[config.mk]
export PLATFORM = ihp-sg13g2
export DESIGN_NAME = gmem_port_arbiter
export DESIGN_NICKNAME = d
export VERILOG_FILES = /design/src/rtl/gmem_port_arbiter.sv
export SDC_FILE = /design/constraint.sdc
export NUM_CORES = 1
export LEC_CHECK = 0
export BUFFER_PORTS_ARGS = -buffer_cell sg13g2_buf_2
export CELL_PAD_IN_SITES_DETAIL_PLACEMENT = 1
export CELL_PAD_IN_SITES_GLOBAL_PLACEMENT = 1
export CORE_MARGIN = 25
export CORE_UTILIZATION = 34
export CTS_CLUSTER_DIAMETER = 50
export DETAILED_ROUTE_END_ITERATION = 10
export PLACE_DENSITY_LB_ADDON = 0.1
export SYNTH_ARGS = -nofsm -noshare
export SYNTH_HDL_FRONTEND = slang
export SYNTH_SLANG_ARGS = --single-unit
[constraint.sdc]
create_clock -name clk -period 1.8 [get_ports clk]
set_clock_uncertainty 0.2 [all_clocks]
set_input_delay 0.09 -clock clk [delete_from_list [all_inputs] [get_ports clk]]
set_output_delay 0.09 -clock clk [all_outputs]
set_load 0.02 [all_outputs]
[src/rtl/gmem_port_arbiter.sv]
// gmem_port_arbiter
// Round-robin arbiter that shares one AXI master port on global memory among
// N_REQ word-wide load/store requesters. Only one AXI transaction is in
// flight at a time. Each 32-bit request becomes a single-beat INCR burst, and
// the word is placed in its lane of the wide GMEM data bus.
//
// Optional feature macro: GMEM_ARB_WRITE_ACK_EN
//   defined   -> every store returns a response beat that carries bresp
//   undefined -> stores retire at the B handshake without a response beat

module gmem_port_arbiter #(
    parameter int N_REQ       = 2,
    parameter int ADDR_W      = 28,
    parameter int DATA_W      = 32,
    parameter int GMEM_DATA_W = 128
) (
    input  logic                      clk,
    input  logic                      rst,

    // requester side
    input  logic [N_REQ-1:0]          req_valid,
    input  logic [N_REQ-1:0]          req_we,
    output logic [N_REQ-1:0]          req_ready,
    input  logic [N_REQ*ADDR_W-1:0]   req_addr,
    input  logic [N_REQ*DATA_W-1:0]   req_wdata,
    output logic [N_REQ-1:0]          rsp_valid,
    input  logic [N_REQ-1:0]          rsp_ready,
    output logic [DATA_W-1:0]         rsp_data,
    output logic                      rsp_err,

    // AXI write address
    output logic [ADDR_W-1:0]         m_axi_awaddr,
    output logic [7:0]                m_axi_awlen,
    output logic [2:0]                m_axi_awsize,
    output logic [1:0]                m_axi_awburst,
    output logic                      m_axi_awvalid,
    input  logic                      m_axi_awready,
    // AXI write data
    output logic [GMEM_DATA_W-1:0]    m_axi_wdata,
    output logic [GMEM_DATA_W/8-1:0]  m_axi_wstrb,
    output logic                      m_axi_wlast,
    output logic                      m_axi_wvalid,
    input  logic                      m_axi_wready,
    // AXI write response
    input  logic [1:0]                m_axi_bresp,
    input  logic                      m_axi_bvalid,
    output logic                      m_axi_bready,
    // AXI read address
    output logic [ADDR_W-1:0]         m_axi_araddr,
    output logic [7:0]                m_axi_arlen,
    output logic [2:0]                m_axi_arsize,
    output logic [1:0]                m_axi_arburst,
    output logic                      m_axi_arvalid,
    input  logic                      m_axi_arready,
    // AXI read data
    input  logic [GMEM_DATA_W-1:0]    m_axi_rdata,
    input  logic [1:0]                m_axi_rresp,
    input  logic                      m_axi_rvalid,
    output logic                      m_axi_rready
);

    localparam int LANES          = GMEM_DATA_W / DATA_W;
    localparam int LANE_W         = $clog2(LANES);
    localparam int LANE_SW        = (LANE_W > 0) ? LANE_W : 1;
    localparam int BYTES_PER_LANE = DATA_W / 8;
    localparam int STRB_W         = GMEM_DATA_W / 8;
    localparam int OFF_W          = $clog2(STRB_W);
    localparam int IDX_W          = $clog2(N_REQ);

    typedef enum logic [2:0] {
        IDLE    = 3'd0,
        WR      = 3'd1,
        WR_RESP = 3'd2,
        RD_ADDR = 3'd3,
        RD_DATA = 3'd4,
        RESP    = 3'd5
    } state_t;

    state_t              state_r;
    state_t              state_nxt_s;

    logic [IDX_W-1:0]    last_r;
    logic [IDX_W-1:0]    idx_r;
    logic [ADDR_W-1:0]   addr_r;
    logic [DATA_W-1:0]   wdata_r;
    logic                aw_done_r;
    logic                w_done_r;
    logic [1:0]          resp_r;
    logic [DATA_W-1:0]   rdata_r;

    logic                win_found_s;
    logic [IDX_W-1:0]    win_idx_s;
    logic                accept_s;
    logic [LANE_SW-1:0]  lane_s;
    logic [DATA_W-1:0]   rdata_lane_s;
    logic                unused_addr_s;

    // Lane of the wide bus addressed by the captured request; byte offset
    // inside the word is ignored.
    generate
        if (LANE_W > 0) begin : g_lane
            assign lane_s = addr_r[LANE_W+1:2];
        end else begin : g_lane_single
            assign lane_s = 1'b0;
        end
    endgenerate

    // The sub-word byte offset plays no role in a word-wide access.
    assign unused_addr_s = ^addr_r[1:0];

    assign rdata_lane_s = m_axi_rdata[lane_s*DATA_W +: DATA_W];

    // Round-robin search: the first valid requester found upward from last+1.
    always_comb begin
        int cand;
        win_found_s = 1'b0;
        win_idx_s   = '0;
        cand        = 0;
        for (int k = 1; k <= N_REQ; k++) begin
            cand = (int'(last_r) + k) % N_REQ;
            if (!win_found_s && req_valid[IDX_W'(cand)]) begin
                win_found_s = 1'b1;
                win_idx_s   = IDX_W'(cand);
            end else begin
                win_found_s = win_found_s;
            end
        end
    end

    assign accept_s = (state_r == IDLE) && win_found_s;

    // Grant is offered to the round-robin winner only, and only while idle.
    always_comb begin
        req_ready = '0;
        if (accept_s) begin
            req_ready[win_idx_s] = 1'b1;
        end else begin
            req_ready = '0;
        end
    end

    // Next-state decode for the single-outstanding-transaction sequencer.
    always_comb begin
        state_nxt_s = state_r;
        case (state_r)
            IDLE: begin
                if (accept_s) begin
                    if (req_we[win_idx_s]) begin
                        state_nxt_s = WR;
                    end else begin
                        state_nxt_s = RD_ADDR;
                    end
                end else begin
                    state_nxt_s = IDLE;
                end
            end
            WR: begin
                // AW and W may complete in either order or together
                if ((aw_done_r || m_axi_awready) && (w_done_r || m_axi_wready)) begin
                    state_nxt_s = WR_RESP;
                end else begin
                    state_nxt_s = WR;
                end
            end
            WR_RESP: begin
                if (m_axi_bvalid) begin
`ifdef GMEM_ARB_WRITE_ACK_EN
                    state_nxt_s = RESP;
`else
                    state_nxt_s = IDLE;
`endif
                end else begin
                    state_nxt_s = WR_RESP;
                end
            end
            RD_ADDR: begin
                if (m_axi_arready) begin
                    state_nxt_s = RD_DATA;
                end else begin
                    state_nxt_s = RD_ADDR;
                end
            end
            RD_DATA: begin
                if (m_axi_rvalid) begin
                    state_nxt_s = RESP;
                end else begin
                    state_nxt_s = RD_DATA;
                end
            end
            RESP: begin
                if (rsp_ready[idx_r]) begin
                    state_nxt_s = IDLE;
                end else begin
                    state_nxt_s = RESP;
                end
            end
            default: begin
                state_nxt_s = IDLE;
            end
        endcase
    end

    // State register.
    always_ff @(posedge clk) begin
        if (rst) begin
            state_r <= IDLE;
        end else begin
            state_r <= state_nxt_s;
        end
    end

    // Request capture and round-robin pointer update on accept.
    always_ff @(posedge clk) begin
        if (rst) begin
            last_r  <= IDX_W'(N_REQ - 1);
            idx_r   <= '0;
            addr_r  <= '0;
            wdata_r <= '0;
        end else if (accept_s) begin
            last_r  <= win_idx_s;
            idx_r   <= win_idx_s;
            addr_r  <= req_addr[win_idx_s*ADDR_W +: ADDR_W];
            wdata_r <= req_wdata[win_idx_s*DATA_W +: DATA_W];
        end
    end

    // Per-channel completion flags for the AW and W handshakes.
    always_ff @(posedge clk) begin
        if (rst) begin
            aw_done_r <= 1'b0;
            w_done_r  <= 1'b0;
        end else begin
            case (state_r)
                WR: begin
                    if (m_axi_awready) begin
                        aw_done_r <= 1'b1;
                    end
                    if (m_axi_wready) begin
                        w_done_r <= 1'b1;
                    end
                end
                default: begin
                    aw_done_r <= 1'b0;
                    w_done_r  <= 1'b0;
                end
            endcase
        end
    end

    // Response capture: load word and resp code, cleared at each new accept
    // so that a write ack carries zero data.
    always_ff @(posedge clk) begin
        if (rst) begin
            resp_r  <= 2'b00;
            rdata_r <= '0;
        end else begin
            case (state_r)
                IDLE: begin
                    if (accept_s) begin
                        resp_r  <= 2'b00;
                        rdata_r <= '0;
                    end
                end
                WR_RESP: begin
                    if (m_axi_bvalid) begin
                        resp_r <= m_axi_bresp;
                    end
                end
                RD_DATA: begin
                    if (m_axi_rvalid) begin
                        resp_r  <= m_axi_rresp;
                        rdata_r <= rdata_lane_s;
                    end
                end
                default: begin
                    resp_r  <= resp_r;
                    rdata_r <= rdata_r;
                end
            endcase
        end
    end

    // Write strobe covering only the addressed lane.
    always_comb begin
        m_axi_wstrb = '0;
        for (int l = 0; l < LANES; l++) begin
            if (lane_s == LANE_SW'(l)) begin
                m_axi_wstrb[l*BYTES_PER_LANE +: BYTES_PER_LANE] = {BYTES_PER_LANE{1'b1}};
            end else begin
                m_axi_wstrb[l*BYTES_PER_LANE +: BYTES_PER_LANE] = {BYTES_PER_LANE{1'b0}};
            end
        end
    end

    // Response beat goes to the requester that owns the transaction.
    always_comb begin
        rsp_valid = '0;
        if (state_r == RESP) begin
            rsp_valid[idx_r] = 1'b1;
        end else begin
            rsp_valid = '0;
        end
    end

    assign rsp_data = rdata_r;
    assign rsp_err  = (resp_r != 2'b00);

    // AXI channel controls decode from registered state only.
    assign m_axi_awvalid = (state_r == WR) && !aw_done_r;
    assign m_axi_wvalid  = (state_r == WR) && !w_done_r;
    assign m_axi_wlast   = m_axi_wvalid;
    assign m_axi_bready  = (state_r == WR_RESP);
    assign m_axi_arvalid = (state_r == RD_ADDR);
    assign m_axi_rready  = (state_r == RD_DATA);

    assign m_axi_awaddr  = {addr_r[ADDR_W-1:OFF_W], {OFF_W{1'b0}}};
    assign m_axi_araddr  = {addr_r[ADDR_W-1:OFF_W], {OFF_W{1'b0}}};
    assign m_axi_awlen   = 8'd0;
    assign m_axi_arlen   = 8'd0;
    assign m_axi_awsize  = 3'(OFF_W);
    assign m_axi_arsize  = 3'(OFF_W);
    assign m_axi_awburst = 2'b01;
    assign m_axi_arburst = 2'b01;
    assign m_axi_wdata   = {LANES{wdata_r}};

endmodule

==> results of run 1 <==
-- worst max-delay path: cells and delay by family (launching register included) --
kind                   cells  cell delay, ps
buffers and inverters      2             660
flip-flops                 1             320
multiplexers               1             280
AO/OA/AOI/OAI              1             110
AND/OR/NAND/NOR            1              90
-- where the power goes --
group          internal, mW  switching, mW
clock                  1.35          0.684
sequential             3.20          0.138
combinational          1.16           1.01
total                  5.71           1.83
-- flip-flops by register name, indices dropped and copies added (netlist names) --
signal and count:
aw_done_r 1, rsp_data 32, resp_r 2, w_done_r 1
wdata_r 32, last_r 1, addr_r 26, idx_r 1
state_r 3
-- timing repair --
action,CTS,global route
hold endpoints to repair,87,1
hold buffers,167,1
resized for setup,0,5
endpoints found under the setup margin,0,47
-- cells in the mapped netlist --
master,count
buf_4,9
and2_1,5
mux2_1,60
o21ai_1,4
or3_2,2
nor2_1,130
inv_1,3
a21o_1,33
nor2b_2,31
nor2b_1,9
a221oi_1,2
a21oi_1,4
buf_8,15
dfrbpq_1,99
nor2_2,1
nor3_1,59
buf_2,13
nor4_1,1
mux4_1,32
a22oi_1,4
buf_16,2
tielo,1
or2_1,3
nand3b_1,1
a21oi_2,1
nor3_2,2
buf_1,198
nand4_1,1
nand2_1,3
nand2b_1,3
tiehi,1
-- cells by family (layout without fill, tap and decap cells) --
family,Yosys count,count (layout),synth area share
muxes,92,92,0.191
other,2,133,0.00120
DFF,99,99,0.401
buffers and inverters,240,766,0.178
AOI/OAI and AO/OA,48,48,0.0479
and+or+nand+nor,251,251,0.181
-- per-layer routing --
layer,up-vias,track usage,wire length (µm)
Metal1,3550,-,-
Metal2,3128,0.268,26500
Metal3,41,0.169,20600
Metal4,0,0.000752,282
Metal5,-,0,0
-- final cells by class --
type	count	area, µm²	share of cell area
flip-flops and latches	99	4850	0.248
inverters	3	16.3	0.000835
tie cells	133	965	0.0494
multi-input cells	391	5080	0.260
repair buffers	733	7820	0.400
clock buffers	17	749	0.0383
clock inverters	13	70.8	0.00362
-- final timing paths --
kind / start / end / slack (ps) / cells past startpoint
setup / recovery: addr_r[2]$_SDFFE_PP0P_ / rsp_data[7]$_SDFFE_PP0P_ / 30 / 5
hold / removal: m_axi_rdata[120] / rsp_data[24]$_SDFFE_PP0P_ / 20 / 4
hold reg to reg: resp_r[1]$_SDFFE_PP0P_ / resp_r[1]$_SDFFE_PP0P_ / 110 / 2
setup reg to reg: addr_r[2]$_SDFFE_PP0P_ / rsp_data[7]$_SDFFE_PP0P_ / 30 / 5
==> results.yml, run 1 <==
timing:
  rsz0062_at_grt: "yes"
  setup_slack_ps: 26.6
  slew_violations: 0
  setup_viol: 0
  fin_hold_ws_ps: 15.5
  relSlewSlack: 0.905
  min_period_ps: 1770
  clock.fmax_mhz: 564
  fin_setup_tns_ps: 0
  hold_viol_final: 0
  period_share: 0.985
  tightest_slew_ps: 238
  fanout_violations: 1
global_routing:
  grt-ovfl-total: 0
  grt_max_degree: 17
  grt_use_total: 0.107
  antenna_found_initial: 0
  grt_pass1_vias: 7674
  grt_pass1_wl_um: 66900
power_and_ir_drop:
  ir_drop_uv: 6950
  power_density_nw_per_um2: 386
  finalPower_mw: 7.54
  leakagePower_nw: 984
critical_path:
  critPathCaptureType: "flop"
  max_stage_delay_ps: 390
  start_kind: "flop"
  required_ps: 1780
  arrival_ps: 1760
  crit_type: "reg -> reg"
  path_max_fanout: 8
  path_cells: "buf_2, mux4_1, dlygate4sd3_1, nor2b_2, a21o_1"
  slowest_stage: "dlygate4sd3_1"
synthesis:
  netlist_top_cells_area: "dfrbpq_1 40%, buf_1 12%, mux4_1 10%"
  syn_area_per_cell_um2: 16.5
  yosysWarnings: 1
  synth-seq-cells: 99
  syn_area_um2: 12100
  yosysTopAreaCellShare: 0.401
  seq_area_frac_synth: 0.401
  synth.distinct_cells: 31
  syn_inst: 732
  synth_top_area_cell: "dfrbpq_1"
final_layout:
  fill_cells: 2363
  drive_above_1_share: 0.412
  final_common_cell: "buf_2"
  fin_nets: 1643
  final_cell_mix: "511 x buf_2, 168 x dlygate4sd3_1, 129 x nor2_1"
  fin_cells: 1389
  finalInstanceArea_um2: 19500
  diodes: 0
  syn_to_final_growth_pct: 61.8
  post-route-util: 0.562
route:
  ant_nets: 0
  routed_wl_um: 47400
  num_vias: 6719
  first_pass_iters: 4
  wl_per_cell_um: 34.1
  drt_iter0_drc: 271
  post-route-drc-count: 0
  vias_per_cell: 4.84
placed_design:
  hpwl_um: 37800
  dpl-instance-area_um2: 16000
  io_buffer_count: 494
  gp_congestion: 0.619
  pre_cts_ws_ps: 309
  placedCellCount: 1191
floorplan:
  ios: 534
  start_util: 0.348
  dieArea_um2: 56900
  tapCellCount: 0
  rows: 49
  core_um2: 34800
  die_x_um: 238
  die_y_um: 238
clocking:
  htree_levels: 4
  numCtsBuffers: 17
  post-cts-setup-buffers: 0
  clk_latency_ps: 300
  cts.clk_slew.worst_paths_ps: 30
  clock-sinks: 99
  cts_tree: "built"
  cts-root-buf: "buf_8"
  cts_buffer_depth: 2
outcome:
  violations: "max-fanout violations"
  status: "finished, violations left"
job:
  cap_viol_max_count: 0
worst_hold_path:
  hold_path.class: "in -> reg"
Note: power is estimated with default switching activity, not from simulation.
==> run 2, diff against run 1 <==
ABC_AREA = 1   (was not set)
CORE_UTILIZATION = 28   (was 34)
clock period = 1.4 ns   (was 1.8 ns; I/O delays follow)
==> results.yml, run 2 <==
critical_path:
  start_kind: "flop"
  crit_type: "reg -> out"
  reg2reg_slack_ps: 80
  worstReg2RegStart: "last_r$_SDFFE_PP1P_"
  arrival_ps: 1050
  crit_path_start: "state_r[2]$_SDFF_PP0_"
  reg2regPathDepth: 7
  timing.rr.end: "addr_r[10]$_SDFFE_PP0P_"
  critPathCaptureType: "output pin"
  path_max_fanout: 4
  required_ps: 1130
route:
  post-route-drc-count: 0
  drt_iter0_drc: 558
  wl_per_cell_um: 31.8
  wirelength_metal2_um: 31800
  first_pass_iters: 5
  vias_per_cell: 4.89
  wl_metal4_um: 832
  topRoutingLayerUsed: "Metal4"
  ant_nets: 0
  routed_wl_um: 57300
  wl_metal3_um: 24700
  num_vias: 8807
placed_design:
  gp_congestion: 0.628
  hpwl_um: 41900
  placedCellCount: 1507
  dpl-instance-area_um2: 17000
  io_buffer_count: 494
final_layout:
  post-route-util: 0.505
  fin_nets: 2054
  final_common_cell: "buf_2"
  final_cell_mix: "514 x buf_2, 252 x dlygate4sd3_1, 138 x nand2_1"
  syn_to_final_growth_pct: 76.5
  fill_cells: 3183
  drive_above_1_share: 0.357
  fin_cells: 1801
  finalInstanceArea_um2: 22200
synthesis:
  synth_common_cells: "212 x buf_1, 140 x nand2_1, 125 x a21oi_1"
  netlist_top_cells_area: "dfrbpq_1 39%, buf_1 12%, a21oi_1 9.0%"
  syn_area_per_cell_um2: 12.3
  synth_flop_cell: "dfrbpq_1"
  yosysTopAreaCellShare: 0.386
  syn_area_um2: 12600
  yosysWarnings: 1
  synth-seq-cells: 99
  syn_inst: 1018
  synth.distinct_cells: 20
  synth_top_area_cell: "dfrbpq_1"
  yosysMostFrequentCell: "buf_1"
  seq_area_frac_synth: 0.386
power_and_ir_drop:
  power_density_nw_per_um2: 450
  ir_drop_uv: 6830
  finalPower_mw: 9.97
  leakagePower_nw: 1380
timing:
  tightest_slew_ps: 180
  period_share: 0.946
  setup_viol: 0
  hold_viol_final: 0
  fin_setup_tns_ps: 0
  clock.fmax_mhz: 755
  relSlewSlack: 0.928
  rsz0062_at_grt: "yes"
  slew_violations: 0
  fanout_violations: 1
  min_period_ps: 1320
floorplan:
  start_util: 0.286
  core_um2: 43900
  die_x_um: 262
  ios: 534
  tapCellCount: 0
  rows: 55
  die_y_um: 262
  dieArea_um2: 68500
global_routing:
  antenna_found_initial: 1
  grt-ovfl-total: 0
  grt_max_degree: 17
  grt_pass1_vias: 9648
  grt_use_total: 0.108
  grt_pass1_wl_um: 81400
clocking:
  cts_tree: "built"
  cts_buffer_depth: 2
  cts-root-buf: "buf_8"
  clk_latency_ps: 300
  numCtsBuffers: 17
  cts.clk_slew.worst_paths_ps: 30
  htree_levels: 4
  clock-sinks: 99
worst_hold_path:
  min_to: "rsp_data[2]$_SDFFE_PP0P_"
  whs_path_depth: 7
  hp-start: "m_axi_rdata[66]"
  hold_path.class: "in -> reg"
job:
  cap_viol_max_count: 0
outcome:
  status: "finished, violations left"
  violations: "max-fanout violations"
-- run 2: cell types whose count changed in the layout (fill, tap and decap cells not counted), moves of 57 or more --
cell           before  now
a21oi_1             4  125
dlygate4sd3_1     168  252
mux2_1             60    0
nand2_1             3  138
nor2b_1             8   65
o21ai_1             4   92
-- run 2: worst max-delay path by stage --
stage	slack (ps)	cells after the start	to
global route	-30	6	m_axi_awvalid
global placement	20	8	rsp_data[5]$_SDFFE_PP0P_
floorplan	180	11	rsp_data[10]$_SDFFE_PP0P_
detailed placement	-0.6	8	rsp_data[4]$_SDFFE_PP0P_
CTS	2	6	req_ready[1]
finish	80	6	m_axi_awvalid
-- run 2: power breakdown --
part           internal (mW)  switching (mW)
registers               4.14           0.188
clock network           1.74           0.906
logic                   1.38            1.61
total                   7.27            2.70
-- run 2: cell type report --
type	count	area, µm²	share of cell area
repair buffers	870	9880	0.446
multi-input cells	620	5360	0.242
flip-flops and latches	99	4850	0.219
tie cells	133	965	0.0435
clock buffers	17	749	0.0338
inverters	48	279	0.0126
clock inverters	13	70.8	0.00319
diodes	1	5.44	0.000246
-- run 2: cell families (layout without fill, tap and decap cells) --
| group | count (synthesis) | after routing | share of synthesized area |
|---|---|---|---|
| AOI/OAI and AO/OA | 217 | 217 | 0.157 |
| buffers and inverters | 297 | 948 | 0.188 |
| DFF | 99 | 99 | 0.386 |
| other | 2 | 134 | 0.00116 |
| and+or+nand+nor | 403 | 403 | 0.268 |
-- run 2: routing by layer --
metal | vias up | GRT usage
Metal4 | 0 | 0.000251
Metal3 | 135 | 0.166
Metal5 | - | 0
Metal2 | 4139 | 0.277
Metal1 | 4533 | -
-- run 2: metrics by stage --
stage                     hold WS, ps  setup slack, ps
after floorplan                  6.41              181
after detailed placement         77.0           -0.585
after CTS                        4.21             1.52
after global routing             21.5            -26.8
after global placement           77.6             24.7
final                            8.02             75.6
-- run 2: what timing repair did --
action	CTS	global route
setup buffers	5	6
resized for setup	6	24
hold buffers	252	0
pin swaps	3	6
endpoints found under the setup margin	15	48
endpoints found under the hold margin	99	0
-- run 2: critical path: stages, from the launching register on --
cell	delay, ps
dfrbpq_1	200
inv_1	50
buf_1	100
nand3_1	120
buf_1	100
nor2_1	60
buf_2	110
==> run 3, diff against run 2 <==
clock period = 1.2 ns   (was 1.4 ns; I/O delays follow)
==> results.yml, run 3 (synthesis gave the netlist of run 2 again) <==
route:
  first_pass_iters: 4
  post-route-drc-count: 0
  ant_nets: 0
  vias_per_cell: 5.22
  wl_per_cell_um: 37.0
  num_vias: 9787
  routed_wl_um: 69300
  drt_iter0_drc: 654
worst_hold_path:
  hold_path.class: "in -> reg"
  hp-start: "req_valid[0]"
floorplan:
  start_util: 0.286
  die_x_um: 262
  die_y_um: 262
  dieArea_um2: 68500
  tapCellCount: 0
  core_um2: 43900
  ios: 534
  rows: 55
power_and_ir_drop:
  leakagePower_nw: 1210
  ir_drop_uv: 7280
  power_density_nw_per_um2: 512
timing:
  setup_slack_ps: -144
  tightest_slew_ps: 251
  fin_hold_ws_ps: 34.3
  min_period_ps: 1340
  fanout_violations: 1
  hold_viol_final: 0
  period_share: 1.12
  fin_setup_tns_ps: -3110
  setup_viol: 73
  clock.fmax_mhz: 744
  slew_violations: 0
  rsz0062_at_grt: "yes"
  relSlewSlack: 0.900
placed_design:
  hpwl_um: 42100
  io_buffer_count: 494
  gp_congestion: 0.630
  dpl-instance-area_um2: 17800
  pre_cts_ws_ps: -237
critical_path:
  crit_path_start: "addr_r[2]$_SDFFE_PP0P_"
  critPathCaptureType: "flop"
  path_max_fanout: 6
  worstReg2RegStart: "addr_r[2]$_SDFFE_PP0P_"
  crit_type: "reg -> reg"
  start_kind: "flop"
  arrival_ps: 1310
  required_ps: 1170
global_routing:
  grt_pass1_wl_um: 89700
  grt-ovfl-total: 0
  grt_use_total: 0.120
  grt_max_degree: 17
  grt_pass1_vias: 10051
  antenna_found_initial: 0
final_layout:
  syn_to_final_growth_pct: 110
  diodes: 0
  layout.area.seq_um2: 4860
  final_common_cell: "buf_2"
  multi_input_area_um2: 5870
  final_cell_mix: "501 x buf_2, 259 x dlygate4sd3_1, 121 x a21oi_1"
  drive_above_1_share: 0.462
  fill_cells: 2934
  finalInstanceArea_um2: 26400
  fin_nets: 2128
  post-route-util: 0.601
clocking:
  cts-root-buf: "buf_8"
  cts_tree: "built"
  cts.clk_slew.worst_paths_ps: 30
  clock-sinks: 99
  cts_buffer_depth: 2
  clk_latency_ps: 300
  htree_levels: 4
  numCtsBuffers: 17
job:
  cap_viol_max_count: 0
outcome:
  status: "finished, violations left"
  violations: "max-fanout violations, negative setup slack"
==> run 3: changes by cell type in the layout (fill, tap and decap cells not counted), sizes merged <==
cell and delta:
dlygate4sd3 +7, buf +67, antennanp -1
==> run 3: worst max-delay path, cell delays in order (launching register included) <==
cell and delay [ps]:
dfrbpq_2 190, buf_2 80, nor2_2 70, buf_8 110, buf_16 90, buf_16 70, nand2_2 40, o21ai_1 70
nor2_2 80, nor2_2 90, nor2_2 60, nor2_1 70
==> run 3: worst paths after layout <==
path,cells after the start,slack (ps),end
max reg2reg,11,-140,rsp_data[11]$_SDFFE_PP0P_
min reg2reg,2,110,resp_r[0]$_SDFFE_PP0P_
max,11,-140,rsp_data[11]$_SDFFE_PP0P_
min,7,30,addr_r[23]$_SDFFE_PP0P_
==> run 3: layout make-up <==
type | count | area share
inverter | 48 | 0.0123
clock buffer | 17 | 0.0284
sequential | 99 | 0.184
timing repair buffer | 944 | 0.513
clock inverter | 13 | 0.00268
multi-input combinational | 620 | 0.223
tie | 133 | 0.0366
==> run 3: stage by stage <==
step | cells | total power [mW]
after detailed placement | 1532 | 8.22
after global routing | 1874 | 14.0
final | 1874 | 13.5
after global placement | 1530 | 8.18
after floorplan | 1149 | 6.77
after CTS | 1847 | 12.7
==> run 3: layer usage <==
layer	up-vias	wire length, µm	share of wire	track usage
Metal1	4691	-	-	-
Metal2	4751	37600	0.54	0.310
Metal3	343	27700	0.40	0.177
Metal4	2	3940	0.057	0.00690
Metal5	-	21	0.00030	0
==> run 3: repair_timing <==
action                     CTS  global route
resized for setup          173           180
gates cloned                 0             0
pin swaps                   47            71
hold buffers               259             0
setup buffers               28            31
setup endpoints to repair  107           118
hold endpoints to repair    99             0
==> run 3: report_power, final <==
part / switching [mW] / internal [mW]
combinational: 2.39 / 2.96
sequential: 0.227 / 4.84
clock: 1.05 / 2.03
total: 3.67 / 9.82
